--- src/rtl/axil_apb_port_arbiter.sv ---
// Round-robin arbiter sharing one AXI4-Lite slave port among N_MASTERS masters.
// One transaction (read or write) is carried end to end before the next grant.
module axil_apb_port_arbiter #(
  parameter  int N_MASTERS = 2,
  parameter  int ADDR_W    = 32,
  parameter  int DATA_W    = 32,
  localparam int IDX_W     = $clog2(N_MASTERS)
) (
  input  logic                        s_axi_clk,
  input  logic                        s_axi_aresetn,
  input  logic [N_MASTERS*ADDR_W-1:0] s_awaddr,
  input  logic [N_MASTERS-1:0]        s_awvalid,
  output logic [N_MASTERS-1:0]        s_awready,
  input  logic [N_MASTERS*DATA_W-1:0] s_wdata,
  input  logic [N_MASTERS-1:0]        s_wvalid,
  output logic [N_MASTERS-1:0]        s_wready,
  output logic [1:0]                  s_bresp,
  output logic [N_MASTERS-1:0]        s_bvalid,
  input  logic [N_MASTERS-1:0]        s_bready,
  input  logic [N_MASTERS*ADDR_W-1:0] s_araddr,
  input  logic [N_MASTERS-1:0]        s_arvalid,
  output logic [N_MASTERS-1:0]        s_arready,
  output logic [DATA_W-1:0]           s_rdata,
  output logic [1:0]                  s_rresp,
  output logic [N_MASTERS-1:0]        s_rvalid,
  input  logic [N_MASTERS-1:0]        s_rready,
  output logic [ADDR_W-1:0]           m_awaddr,
  output logic                        m_awvalid,
  input  logic                        m_awready,
  output logic [DATA_W-1:0]           m_wdata,
  output logic                        m_wvalid,
  input  logic                        m_wready,
  input  logic [1:0]                  m_bresp,
  input  logic                        m_bvalid,
  output logic                        m_bready,
  output logic [ADDR_W-1:0]           m_araddr,
  output logic                        m_arvalid,
  input  logic                        m_arready,
  input  logic [DATA_W-1:0]           m_rdata,
  input  logic [1:0]                  m_rresp,
  input  logic                        m_rvalid,
  output logic                        m_rready,
  output logic [IDX_W-1:0]            grant_idx,
  output logic                        busy,
  output logic [2:0]                  state_dbg
);

  // Handshakes: a transfer happens on a rising clock edge where valid and ready
  // are both high; valid never waits on ready.
  typedef enum logic [2:0] {IDLE, WR_ADDR, WR_RESP, RD_ADDR, RD_RESP} state_e;

  state_e                 state_q, state_d;
  logic [IDX_W-1:0]       grant_q, grant_d;
  logic [IDX_W-1:0]       ptr_q, ptr_d;
  logic [N_MASTERS-1:0]   last_q, last_d;   // 1 = last served type was read
  logic                   aw_done_q, aw_done_d;
  logic                   w_done_q, w_done_d;

  logic [N_MASTERS-1:0]   req;
  logic                   found_hi, found_lo, win_found, rd_pick;
  logic [IDX_W-1:0]       hi_idx, lo_idx, win_idx;
  logic                   aw_hs, w_hs;

  always_ff @(posedge s_axi_clk or negedge s_axi_aresetn) begin
    if (!s_axi_aresetn) begin
      state_q   <= IDLE;
      grant_q   <= '0;
      ptr_q     <= IDX_W'(N_MASTERS - 1);
      last_q    <= '0;
      aw_done_q <= 1'b0;
      w_done_q  <= 1'b0;
    end else begin
      state_q   <= state_d;
      grant_q   <= grant_d;
      ptr_q     <= ptr_d;
      last_q    <= last_d;
      aw_done_q <= aw_done_d;
      w_done_q  <= w_done_d;
    end
  end

  // Granted master's address/data slices are always forwarded.
  always_comb begin
    m_awaddr = '0;
    m_araddr = '0;
    m_wdata  = '0;
    for (int k = 0; k < N_MASTERS; k++) begin
      if (grant_q == IDX_W'(k)) begin
        m_awaddr = s_awaddr[k*ADDR_W +: ADDR_W];
        m_araddr = s_araddr[k*ADDR_W +: ADDR_W];
        m_wdata  = s_wdata[k*DATA_W +: DATA_W];
      end
    end
  end

  // Winner: first requester above the pointer, else first at or below it.
  always_comb begin
    req      = s_awvalid | s_arvalid;
    found_hi = 1'b0;
    found_lo = 1'b0;
    hi_idx   = '0;
    lo_idx   = '0;
    for (int k = 0; k < N_MASTERS; k++) begin
      if (!found_hi && req[k] && (IDX_W'(k) > ptr_q)) begin
        found_hi = 1'b1;
        hi_idx   = IDX_W'(k);
      end
      if (!found_lo && req[k] && (IDX_W'(k) <= ptr_q)) begin
        found_lo = 1'b1;
        lo_idx   = IDX_W'(k);
      end
    end
    win_found = found_hi | found_lo;
    win_idx   = found_hi ? hi_idx : lo_idx;
    rd_pick   = s_arvalid[win_idx] & (~s_awvalid[win_idx] | ~last_q[win_idx]);
  end

  always_comb begin
    state_d   = state_q;
    grant_d   = grant_q;
    ptr_d     = ptr_q;
    last_d    = last_q;
    aw_done_d = aw_done_q;
    w_done_d  = w_done_q;
    s_awready = '0;
    s_wready  = '0;
    s_arready = '0;
    s_bvalid  = '0;
    s_rvalid  = '0;
    s_bresp   = 2'b00;
    s_rresp   = 2'b00;
    s_rdata   = '0;
    m_awvalid = 1'b0;
    m_wvalid  = 1'b0;
    m_arvalid = 1'b0;
    m_bready  = 1'b0;
    m_rready  = 1'b0;
    aw_hs     = 1'b0;
    w_hs      = 1'b0;
    case (state_q)
      IDLE: begin
        if (win_found) begin
          grant_d   = win_idx;
          state_d   = rd_pick ? RD_ADDR : WR_ADDR;
          aw_done_d = 1'b0;
          w_done_d  = 1'b0;
        end
      end
      WR_ADDR: begin
        // A channel already accepted is masked so it cannot transfer twice.
        m_awvalid          = s_awvalid[grant_q] & ~aw_done_q;
        m_wvalid           = s_wvalid[grant_q] & ~w_done_q;
        s_awready[grant_q] = m_awready & ~aw_done_q;
        s_wready[grant_q]  = m_wready & ~w_done_q;
        aw_hs              = m_awvalid & m_awready;
        w_hs               = m_wvalid & m_wready;
        if (aw_hs) aw_done_d = 1'b1;
        if (w_hs)  w_done_d  = 1'b1;
        if ((aw_done_q | aw_hs) && (w_done_q | w_hs)) state_d = WR_RESP;
      end
      WR_RESP: begin
        s_bvalid[grant_q] = m_bvalid;
        m_bready          = s_bready[grant_q];
        s_bresp           = m_bresp;
        if (m_bvalid && m_bready) begin
          state_d         = IDLE;
          ptr_d           = grant_q;
          last_d[grant_q] = 1'b0;
        end
      end
      RD_ADDR: begin
        m_arvalid          = s_arvalid[grant_q];
        s_arready[grant_q] = m_arready;
        if (m_arvalid && m_arready) state_d = RD_RESP;
      end
      RD_RESP: begin
        s_rvalid[grant_q] = m_rvalid;
        m_rready          = s_rready[grant_q];
        s_rdata           = m_rdata;
        s_rresp           = m_rresp;
        if (m_rvalid && m_rready) begin
          state_d         = IDLE;
          ptr_d           = grant_q;
          last_d[grant_q] = 1'b1;
        end
      end
      default: state_d = IDLE;
    endcase
  end

  assign grant_idx = grant_q;
  assign busy      = (state_q != IDLE);
  assign state_dbg = state_q;

endmodule

--- config.mk ---
export PLATFORM = ihp-sg13g2
export DESIGN_NAME = axil_apb_port_arbiter
export DESIGN_NICKNAME = d
export VERILOG_FILES = /design/src/rtl/axil_apb_port_arbiter.sv
export SDC_FILE = /design/constraint.sdc
export NUM_CORES = 1
export LEC_CHECK = 0
export ABC_AREA = 1
export BUFFER_PORTS_ARGS = -buffer_cell sg13g2_buf_2
export CAP_MARGIN = 20
export CORE_MARGIN = 25
export CORE_UTILIZATION = 31
export CTS_CLUSTER_SIZE = 8
export DETAILED_ROUTE_END_ITERATION = 8
export GPL_TIMING_DRIVEN = 1
export PLACE_DENSITY = 0.84
export SYNTH_ARGS = -nofsm -noshare
export SYNTH_HDL_FRONTEND = slang
export SYNTH_SLANG_ARGS = --single-unit
--- constraint.sdc ---
create_clock -name s_axi_clk -period 1.1 [get_ports s_axi_clk]
set_input_delay 0.11 -clock s_axi_clk [delete_from_list [all_inputs] [get_ports s_axi_clk]]
set_output_delay 0.11 -clock s_axi_clk [all_outputs]
set_load 0.03 [all_outputs]
Yosys cells after proc, flatten, opt, wreduce, memory -nomap -nowiden
Cells that the tools add are included.

Register bits after elaboration: 9. Latch bits: 0. RAM bits: 0. ROM bits: 0. Bits of input ports: 245. Output and inout port bits: 152. Logic and storage cells: 121. Memories: 0.

$add $sub $neg: 0. Multipliers: 0. Div/mod/pow operators: 0. Magnitude comparators: 5. Equal/unequal tests: 11. Shift operators: 0. Muxes and demuxes: 57. Bitwise gates (word level): 24. Reduce and logical (&&, ||, !) cells: 18.

Operators by type and width (count): $mux 32 (4); $mux 1 (32); $mux 2 (10); $mux 3 (5); $pmux 3 s5 (1); $ne 2x2->1 const B (7); $and 2x2->2 (6); $reduce_and 3->1 (3); $logic_and 1x1->1 (8); $and 1x1->1 (7); $eq 3x2->1 const B (2); $pmux 1 s2 (3); $reduce_and 5->1 (1); $lt 1x2->1 const B (2); $not 1->1 (4); $or 1x1->1 (4); $or 2x2->2 (2); $pmux 2 s2 (1); $reduce_bool 2->1 (2); $eq 3x1->1 const B (1); $eq 3x3->1 const B (1); $logic_not 3->1 (1); $reduce_bool 3->1 (1); $not 2->2 (1); 6 further kinds (6).

Depth between registers and ports, before layout
Gate-level depths: netlist of the first run.

Word-level depth: 15. Depth in mapped cells: 9. Mapped depth without buffers: 9.

Worst setup path after synthesis of the first run
No wires, ideal clock.

Kind: flip-flop to output port. From: register grant_q (netlist: grant_idx). To: output s_awready[0]. Arrival time: 1.112 ns. Required time: 0.990 ns. Slack: -0.122 ns. Stages on the path, launching flop included: 5. Buffers on the path: 3. Cells stage by stage: dfrbpq_1 buf_8 buf_2 buf_2 nor4_1.

Longest elaborated chain between the ends: 6. Elaborated cells on any way between the ends: 7. Classes of those cells: order compare: 2; mux: 3; bitwise: 1; reduce/logical: 1.

Ends and longest elaborated chain: start: declaration (line 53) `logic [IDX_W-1:0] grant_q, grant_d;`; start signal: assignment (line 74) `grant_q <= grant_d;`; $lt 1x2->1 (implied by the code) / $ge 1x1->1 (equally long branches) (line 153) `s_awready[grant_q] = m_awready & ~aw_done_q;`; $logic_and 1x1->1 (implied by the code) (line 153); $mux 1 (implied by the code) (line 153); $demux 1 s1 (*) (line 153); $and 2x2->2 (no source line) (*); $mux 2 (*) (line 140) `case (state_q)`; end: declaration (line 13) `output logic [N_MASTERS-1:0] s_awready,`.

Every way passes the cells marked *; elsewhere a longest branch is shown, timed or not.

Final worst setup path of the first run
From: register state_q[1] (netlist: state_dbg[1]). To: output s_rdata[14].

Longest elaborated chain between the ends: 2.

Ends and longest elaborated chain: start: declaration (line 52) `state_e state_q, state_d;`; start signal: assignment (line 73) `state_q <= state_d;`; $eq 3x3->1 (line 140); $mux 32 (line 140); end: declaration (line 23) `output logic [DATA_W-1:0] s_rdata,`.

No other way between the ends.

==> results of run 1 <==
registers in the layout (all words and copies together), names as in the netlist:
| name | cells |
|---|---|
| w_done_q | 1 |
| aw_done_q | 1 |
| grant_idx | 1 |
| ptr_q | 1 |
| last_q | 2 |
| state_dbg | 3 |
report_power, final:
group / switching, mW / total [mW] / internal (mW)
Combinational: 3.40 / 7.09 / 3.69
Sequential: 0.0923 / 0.732 / 0.640
Clock: 0.0881 / 0.191 / 0.103
Total: 3.58 / 8.01 / 4.43
final cells by class:
type	count	area, sq um
clock buffers	3	43.55
multi-input cells	222	3083
inverters	20	139.7
fillers	428	2139
flip-flops and latches	9	448.2
repair buffers	474	5470
clock inverters	1	5.443
cell usage in the layout (no fill, tap or decap), types with 4 or more instances in the layout:
| cell | instances |
|---|---|
| buf_2 | 355 |
| mux2_1 | 96 |
| buf_8 | 42 |
| buf_1 | 40 |
| nor2b_2 | 28 |
| buf_4 | 26 |
| nand2_1 | 20 |
| inv_1 | 14 |
| buf_16 | 14 |
| nor2b_1 | 13 |
| nand2_2 | 11 |
| nand3_1 | 9 |
| nor2_1 | 8 |
| nor3_1 | 7 |
| nor2_2 | 5 |
| a21oi_2 | 5 |
| dfrbpq_1 | 5 |
| inv_2 | 4 |
| nor4_2 | 4 |
| dfrbpq_2 | 4 |
through the flow:
stage | area (sq um) | power [mW]
finish | 9190 | 8.015
global route | 9190 | 8.371
global placement | 7506 | 6.030
CTS | 7985 | 6.775
floorplan | 3634 | 4.170
detailed placement | 7513 | 6.156
kinds of logic (layout without fill, tap and decap cells):
group,count (synthesis),after routing,share of synthesized area
and+or+nand+nor,112,112,0.2745
muxes,96,96,0.4827
buffers and inverters,38,498,0.08095
AOI/OAI and AO/OA,14,14,0.03972
DFF,9,9,0.1222
final timing paths:
path / end / slack, ps / cells after the start
setup / recovery: s_rdata[14] / -40 / 7
hold / removal: state_dbg[0] / 130 / 1
hold reg to reg: last_q[1] / 300 / 2
max in group asynchronous: grant_idx / 720 / 2
setup reg to reg: state_dbg[1] / -10 / 10
min in group s_axi_clk: w_done_q / 140 / 2
critical path, cell delays in order, from the launching register on:
cell and delay, ps:
dfrbpq_2 210, inv_4 30, nand3_1 130, buf_4 130, buf_16 90, buf_16 80, nor2b_1 60, buf_2 130
per-layer routing:
metal | wire (um) | up-vias | global-route usage
Metal2 | 13700 | 1848 | 0.3121
Metal3 | 13880 | 193 | 0.2272
Metal5 | 147 | - | 0.002907
Metal4 | 1614 | 6 | 0.01007
Metal1 | - | 1846 | -
timing repair:
action                     4_1_cts  5_1_grt
resized for setup               63      144
setup buffers                    9       22
pin swaps                        3       15
setup endpoints to repair      116       96
hold buffers                     0        0
==> flow_summary.yaml, run 1 <==
synth:
  synth_area_leaders: "mux2_1, dfrbpq_1, nor2b_1, nand2_1, buf_2"
  synth_common_cells: "mux2_1, nor2b_1, nand2_1, inv_1, buf_2"
  ys.flop_type: "dfrbpq_1"
  synth_top_cell_by_area: "mux2_1"
  yosysTopAreaCellShare: 0.4827
  ys_ff_latch: 9
  yosysMostFrequentCell: "mux2_1"
  yosysWarnings: 1
  syn-mean-instance-area_sq_um: 13.42
  synth_cells: 269
  netlist_area_sq_um: 3609
  synth_cell_types: 24
  synthesis.nets: 514
  yosysSeqAreaShare: 0.1222
worst_setup_path:
  critPathArrivalTime_ps: 1030
  critical_path.startpoint: "state_dbg[1]"
  required_ps: 990
  critPathKind: "flip-flop to output pin"
  critPathCaptureType: "output pin"
  startpoint_type: "flip-flop"
  r2r_start: "state_dbg[1]"
  cp_max_fo: 8
clock_tree:
  cts.sink_count: 9
  numCtsBuffers: 3
  clk_pin_slew_worst_paths_ps: 40
  cts-root-buf: "buf_4"
  clk_latency_ps: 170
  clk_path_buf_depth: 2
  cts_tree: "done"
  cts_htree_levels: 1
run:
  drv_cap: 0
route:
  drt_iter0_drc: 370
  wl_per_cell_um: 40.25
  wl_um: 29340
  vias: 3893
  via_per_inst: 5.340
  ant_nets: 0
  first_pass_iters: 4
  drc: 0
sta:
  fin_crit_sh: 1.035
  whs_ps: 133.7
  fin_skew_ps: 0.6972
  relSlewSlack: 0.9125
  setup_viol: 25
  fin_ws_ps: -38.06
  period_needed_ps: 1138
  maxSlewViolCount: 0
  drv_fanout: 0
  max_freq_ghz: 0.8787
  final.setup.tns_ps: -329.7
  hold_viol: 0
  tightest_slew_ps: 219.3
  rsz0062_at_grt: "true"
floorplanning:
  die_y_um: 157.9
  fp.dieW_um: 157.9
  initial_core_util: 0.3185
  ios: 397
  dieArea_sq_um: 24930
  fp.coreArea_sq_um: 11330
  rows: 28
  taps: 0
place:
  io_buffers: 396
  dp_hpwl_um: 23940
  gp_congestion: 0.6998
  dpl_worst_slack_ps: -77.67
  placed_cells: 696
power_and_ir_drop:
  p_leak_nw: 259.9
  pwr_density_cell_nw_per_um2: 872.1
  vdd_drop_max_mv: 15.95
global_route:
  grt-ovfl-total: 0
  track_usage: 0.1356
  grt_pass1_vias: 3743
  grt_pass1_wl_um: 34680
  antenna_found_initial: 0
  grt_max_degree: 9
cells_and_area:
  final_net_count: 975
  syn2layout_area_growth_pct: 154.7
  finalNonFillerCells: 729
  diodes: 0
  drive_above_1_share: 0.6914
  utilization: 0.8112
run_status:
  status: "finished with violations"
  violations: "negative setup slack"
min_path:
  hold_class: "input port to async pin"
Power figures use the tool's default switching activity.
==> run 2: changes to the inputs <==
Settings changed: CAP_MARGIN 20 to default, CELL_PAD_IN_SITES_DETAIL_PLACEMENT from default to 0, CELL_PAD_IN_SITES_GLOBAL_PLACEMENT from default to 2, CORE_UTILIZATION 31 to 13, PLACE_DENSITY 0.84 to default, PLACE_DENSITY_LB_ADDON from default to 0.1.
==> flow_summary.yaml, run 2 (synthesized netlist as in run 1, its figures left out) <==
clock_tree:
  cts.sink_count: 9
  cts_htree_levels: 1
  cts_hold_buf: 0
  cts-root-buf: "buf_8"
  clk_path_buf_depth: 2
  cts_tree: "done"
  numCtsBuffers: 3
  clk_latency_ps: 130
  clk_pin_slew_worst_paths_ps: 30
worst_setup_path:
  startpoint_type: "flip-flop"
  required_ps: 990
  critPathKind: "flip-flop to output pin"
  cp_max_fo: 8
  critPathCaptureType: "output pin"
  critPathArrivalTime_ps: 950
place:
  place_area_sq_um: 7570
  io_buffers: 396
  gp_congestion: 0.6922
  dp_hpwl_um: 25130
  placed_cells: 693
  dpl_worst_slack_ps: -74.86
cells_and_area:
  post-route-cell-area_sq_um: 8272
  finalNonFillerCells: 710
  layout_commonest_cell: "buf_2"
  largest_reg_flops: 3
  utilization: 0.3064
  drive_above_1_share: 0.6479
  fillers: 1895
  syn2layout_area_growth_pct: 129.2
  diodes: 0
  layout_common_cells: "buf_2, mux2_1, buf_4"
  final_net_count: 956
route:
  drc: 0
  wl_per_cell_um: 38.12
  wl_metal4_um: 80
  vias: 3383
  wl_um: 27070
  drt_iter0_drc: 84
  via_per_inst: 4.765
  top_layer: "Metal4"
  metal2Wirelength_um: 13720
  routed-wl-metal3_um: 13260
  ant_nets: 0
  first_pass_iters: 4
min_path:
  hold_class: "input port to async pin"
power_and_ir_drop:
  vdd_drop_max_mv: 12.65
  p_leak_nw: 1231
  pwr_density_cell_nw_per_um2: 875.2
sta:
  maxSlewViolCount: 0
  drv_fanout: 0
  relSlewSlack: 0.8943
  tightest_slew_ps: 265.0
  setup_viol: 0
  max_freq_ghz: 0.9439
  fin_skew_ps: 2.375
  rsz0062_at_grt: "true"
  fin_crit_sh: 0.9631
  period_needed_ps: 1059
  fin_ws_ps: 40.54
  hold_viol: 0
floorplanning:
  rows: 43
  ios: 397
  fp.coreArea_sq_um: 26990
  die_y_um: 216.6
  fp.dieW_um: 216.6
  initial_core_util: 0.1337
  dieArea_sq_um: 46920
  taps: 0
global_route:
  grt-ovfl-total: 0
  grt_max_degree: 9
  grt_pass1_vias: 3737
  antenna_found_initial: 0
  grt_pass1_wl_um: 35880
  track_usage: 0.07227
run:
  drv_cap: 0
run_status:
  status: "complete, no violations"
==> run 2: what timing repair did <==
item / CTS / global route
setup endpoints to repair: 129 / 102
setup buffers: 5 / 8
hold endpoints to repair: 0 / 0
gates cloned: 0 / 0
pin swaps: 1 / 6
gates resized for setup: 18 / 73
==> run 2: where the power goes <==
| group | internal, mW | total, mW | switching [mW] |
|---|---|---|---|
| registers | 0.642 | 0.737 | 0.0950 |
| clock network | 0.203 | 0.301 | 0.0963 |
| logic | 3.09 | 6.20 | 3.11 |
| total | 3.94 | 7.24 | 3.30 |
==> run 2: final timing paths <==
path | from | endpoint | slack (ps) | depth (start not counted)
max in group asynchronous | s_axi_aresetn | state_dbg[2] | 620 | 2
worst min register to register | last_q[1] | last_q[1] | 300 | 2
worst min-delay path | s_axi_aresetn | w_done_q | 150 | 1
worst max register to register | state_dbg[1] | last_q[0] | 60 | 10
min in group s_axi_clk | m_awready | aw_done_q | 190 | 2
worst max-delay path | grant_idx | m_araddr[12] | 40 | 5
==> run 2: metrics by stage <==
stage	setup TNS [ps]	total power, mW	hold WS (ps)
floorplan	-244.3	4.170	207.0
global placement	-682.4	6.375	278.9
detailed placement	-2823	6.355	281.6
CTS	0	6.850	150.8
global route	-107.6	7.681	152.2
finish	0	7.239	152.5
==> run 2: cell type report <==
type / count / area [sq um] / area share
clock buffer: 3 / 70.76 / 0.008555
clock inverter: 1 / 5.443 / 0.0006580
inverter: 20 / 136.1 / 0.01645
multi-input combinational: 222 / 2957 / 0.3575
sequential: 9 / 448.2 / 0.05418
timing repair buffer: 455 / 4654 / 0.5626
==> run 2: critical path: stages, from the launching register on <==
cell and delay (ps):
dfrbpq_2 240, buf_8 110, buf_2 100, buf_8 90, mux2_1 170, buf_2 120
==> run 2: metal layers <==
layer   GRT usage  up-vias
Metal1          -     1810
Metal2     0.1649     1557
Metal3     0.1275       16
Metal4          0        0
Metal5          0        -
==> run 3: changes to the inputs <==
Settings changed: ABC_AREA 1 to default, CELL_PAD_IN_SITES_DETAIL_PLACEMENT 0 to default, CELL_PAD_IN_SITES_GLOBAL_PLACEMENT 2 to default, CORE_UTILIZATION 13 to 30, PLACE_DENSITY from default to 0.84, PLACE_DENSITY_LB_ADDON 0.1 to default.
==> flow_summary.yaml, run 3 <==
sta:
  final.setup.tns_ps: -385.7
  period_needed_ps: 1140
  max_freq_ghz: 0.8773
  setup_viol: 27
  maxSlewViolCount: 0
  tightest_slew_ps: 235.3
  fin_skew_ps: 0.6619
  hold_viol: 0
  fin_ws_ps: -39.85
  drv_fanout: 0
  rsz0062_at_grt: "true"
  relSlewSlack: 0.9062
  fin_crit_sh: 1.036
route:
  metal2Wirelength_um: 14400
  via_per_inst: 5.400
  routed-wl-metal3_um: 11630
  first_pass_iters: 5
  wl_um: 27080
  wl_metal4_um: 1005
  ant_nets: 0
  vias: 3661
  top_layer: "Metal5"
  drc: 0
  drt_iter0_drc: 278
  wl_per_cell_um: 39.94
cells_and_area:
  layout_common_cells: "buf_2, mux2_1, buf_8"
  final_net_count: 924
  fillers: 450
  drive_above_1_share: 0.7021
  layout_commonest_cell: "buf_2"
  syn2layout_area_growth_pct: 147.3
  post-route-cell-area_sq_um: 8326
  diodes: 0
  largest_reg_flops: 3
floorplanning:
  fp.coreArea_sq_um: 10730
  ios: 397
  taps: 0
  initial_core_util: 0.3139
  rows: 27
  fp.dieW_um: 156.0
  dieArea_sq_um: 24320
  die_y_um: 156.0
min_path:
  hold_class: "input port to async pin"
synth:
  ys.flop_type: "dfrbpq_1"
  yosysWarnings: 1
  synth_cell_types: 21
  synth_top_cell_by_area: "mux2_1"
  synth_area_leaders: "mux2_1, dfrbpq_1, and2_1, nor2_1, buf_1"
  synth_cells: 234
  yosysTopAreaCellShare: 0.5550
  yosysMostFrequentCell: "mux2_1"
  synth_common_cells: "mux2_1, and2_1, nor2_1, buf_1, nand2_1"
  yosysSeqAreaShare: 0.1309
  synthesis.nets: 479
  ys_ff_latch: 9
  netlist_area_sq_um: 3368
  syn-mean-instance-area_sq_um: 14.39
worst_setup_path:
  rr_endpoint: "state_dbg[1]"
  critPathArrivalTime_ps: 1030
  critPathKind: "flip-flop to output pin"
  startpoint_type: "flip-flop"
  critPathCaptureType: "output pin"
  reg2reg_depth: 6
  required_ps: 990
  cp_max_fo: 7
  r2r_start: "grant_idx"
  rrSetupSlack_ps: 0
global_route:
  grt_max_degree: 9
  antenna_found_initial: 0
  grt_pass1_vias: 3303
  grt_pass1_wl_um: 32730
  track_usage: 0.1310
  grt-ovfl-total: 0
clock_tree:
  cts_htree_levels: 1
  clk_latency_ps: 170
  clk_path_buf_depth: 2
  cts_tree: "done"
  numCtsBuffers: 3
  cts-root-buf: "buf_4"
  clk_pin_slew_worst_paths_ps: 40
  cts.sink_count: 9
  cts_hold_buf: 0
power_and_ir_drop:
  p_total_mw: 7.090
  p_leak_nw: 256.9
  vdd_drop_max_mv: 12.53
  pwr_density_cell_nw_per_um2: 851.6
place:
  dp_hpwl_um: 23230
  io_buffers: 396
  gp_congestion: 0.7119
  place_area_sq_um: 7152
run_status:
  violations: "negative setup slack"
  status: "finished with violations"
run:
  drv_cap: 0
==> run 3: how the worst max path moves through the flow <==
stage | from | slack [ps] | depth (start not counted) | endpoint
after floorplan | grant_idx | -7 | 6 | state_dbg[1]
after global placement | grant_idx | 20 | 6 | last_q[1]
after detailed placement | grant_idx | -20 | 5 | m_awaddr[1]
after CTS | grant_idx | -20 | 5 | m_awaddr[17]
after global routing | state_dbg[0] | -70 | 7 | s_rdata[8]
final | state_dbg[0] | -40 | 7 | s_rdata[8]
==> run 3: worst max-delay path: stages (launching register included) <==
cell and delay [ps]:
dfrbpq_2 220, inv_4 30, and3_1 150, buf_8 100, buf_16 80, buf_16 70
and2_1 110, buf_8 100
==> run 3: logic make-up (layout without fill, tap and decap cells) <==
| logic type | after synthesis | count (layout) | synth area share |
|---|---|---|---|
| mux | 104 | 104 | 0.5609 |
| flops | 9 | 9 | 0.1309 |
| buf+inv | 24 | 468 | 0.05280 |
| simple gates | 85 | 85 | 0.2177 |
| compound gates | 12 | 12 | 0.03767 |
==> run 3: power by group <==
part,internal [mW],switching (mW)
registers,0.659,0.0828
clock network,0.103,0.0781
logic,3.08,3.09
total,3.84,3.25
==> run 3: what timing repair did <==
action | 4_1_cts | 5_1_grt
setup endpoints to repair | 140 | 113
setup buffers | 11 | 15
resized for setup | 76 | 72
pin swaps | 4 | 29
==> run 3: cell type report <==
class	instances	area [sq um]	area share
multi-input cells	201	2850	0.3423
clock inverters	1	5.443	0.0006537
repair buffers	457	4932	0.5923
inverters	7	47.17	0.005666
clock buffers	3	43.55	0.005230
flip-flops and latches	9	448.2	0.05382
==> run 3: stage by stage <==
stage	instances	utilization	worst slack [ps]	hold slack, ps
detailed placement	648	0.6667	-15.48	274.3
CTS	663	0.7204	-16.87	97.10
global route	678	0.7761	-74.25	92.68
floorplan	234	-	-6.785	207.0
finish	678	0.7761	-39.85	103.4
global placement	648	0.6667	23.34	274.2
==> run 3: per-layer routing <==
metal / up-vias / GRT usage
Metal5: - / 0
Metal4: 9 / 0.0001893
Metal2: 1769 / 0.3407
Metal3: 164 / 0.1997
Metal1: 1719 / -
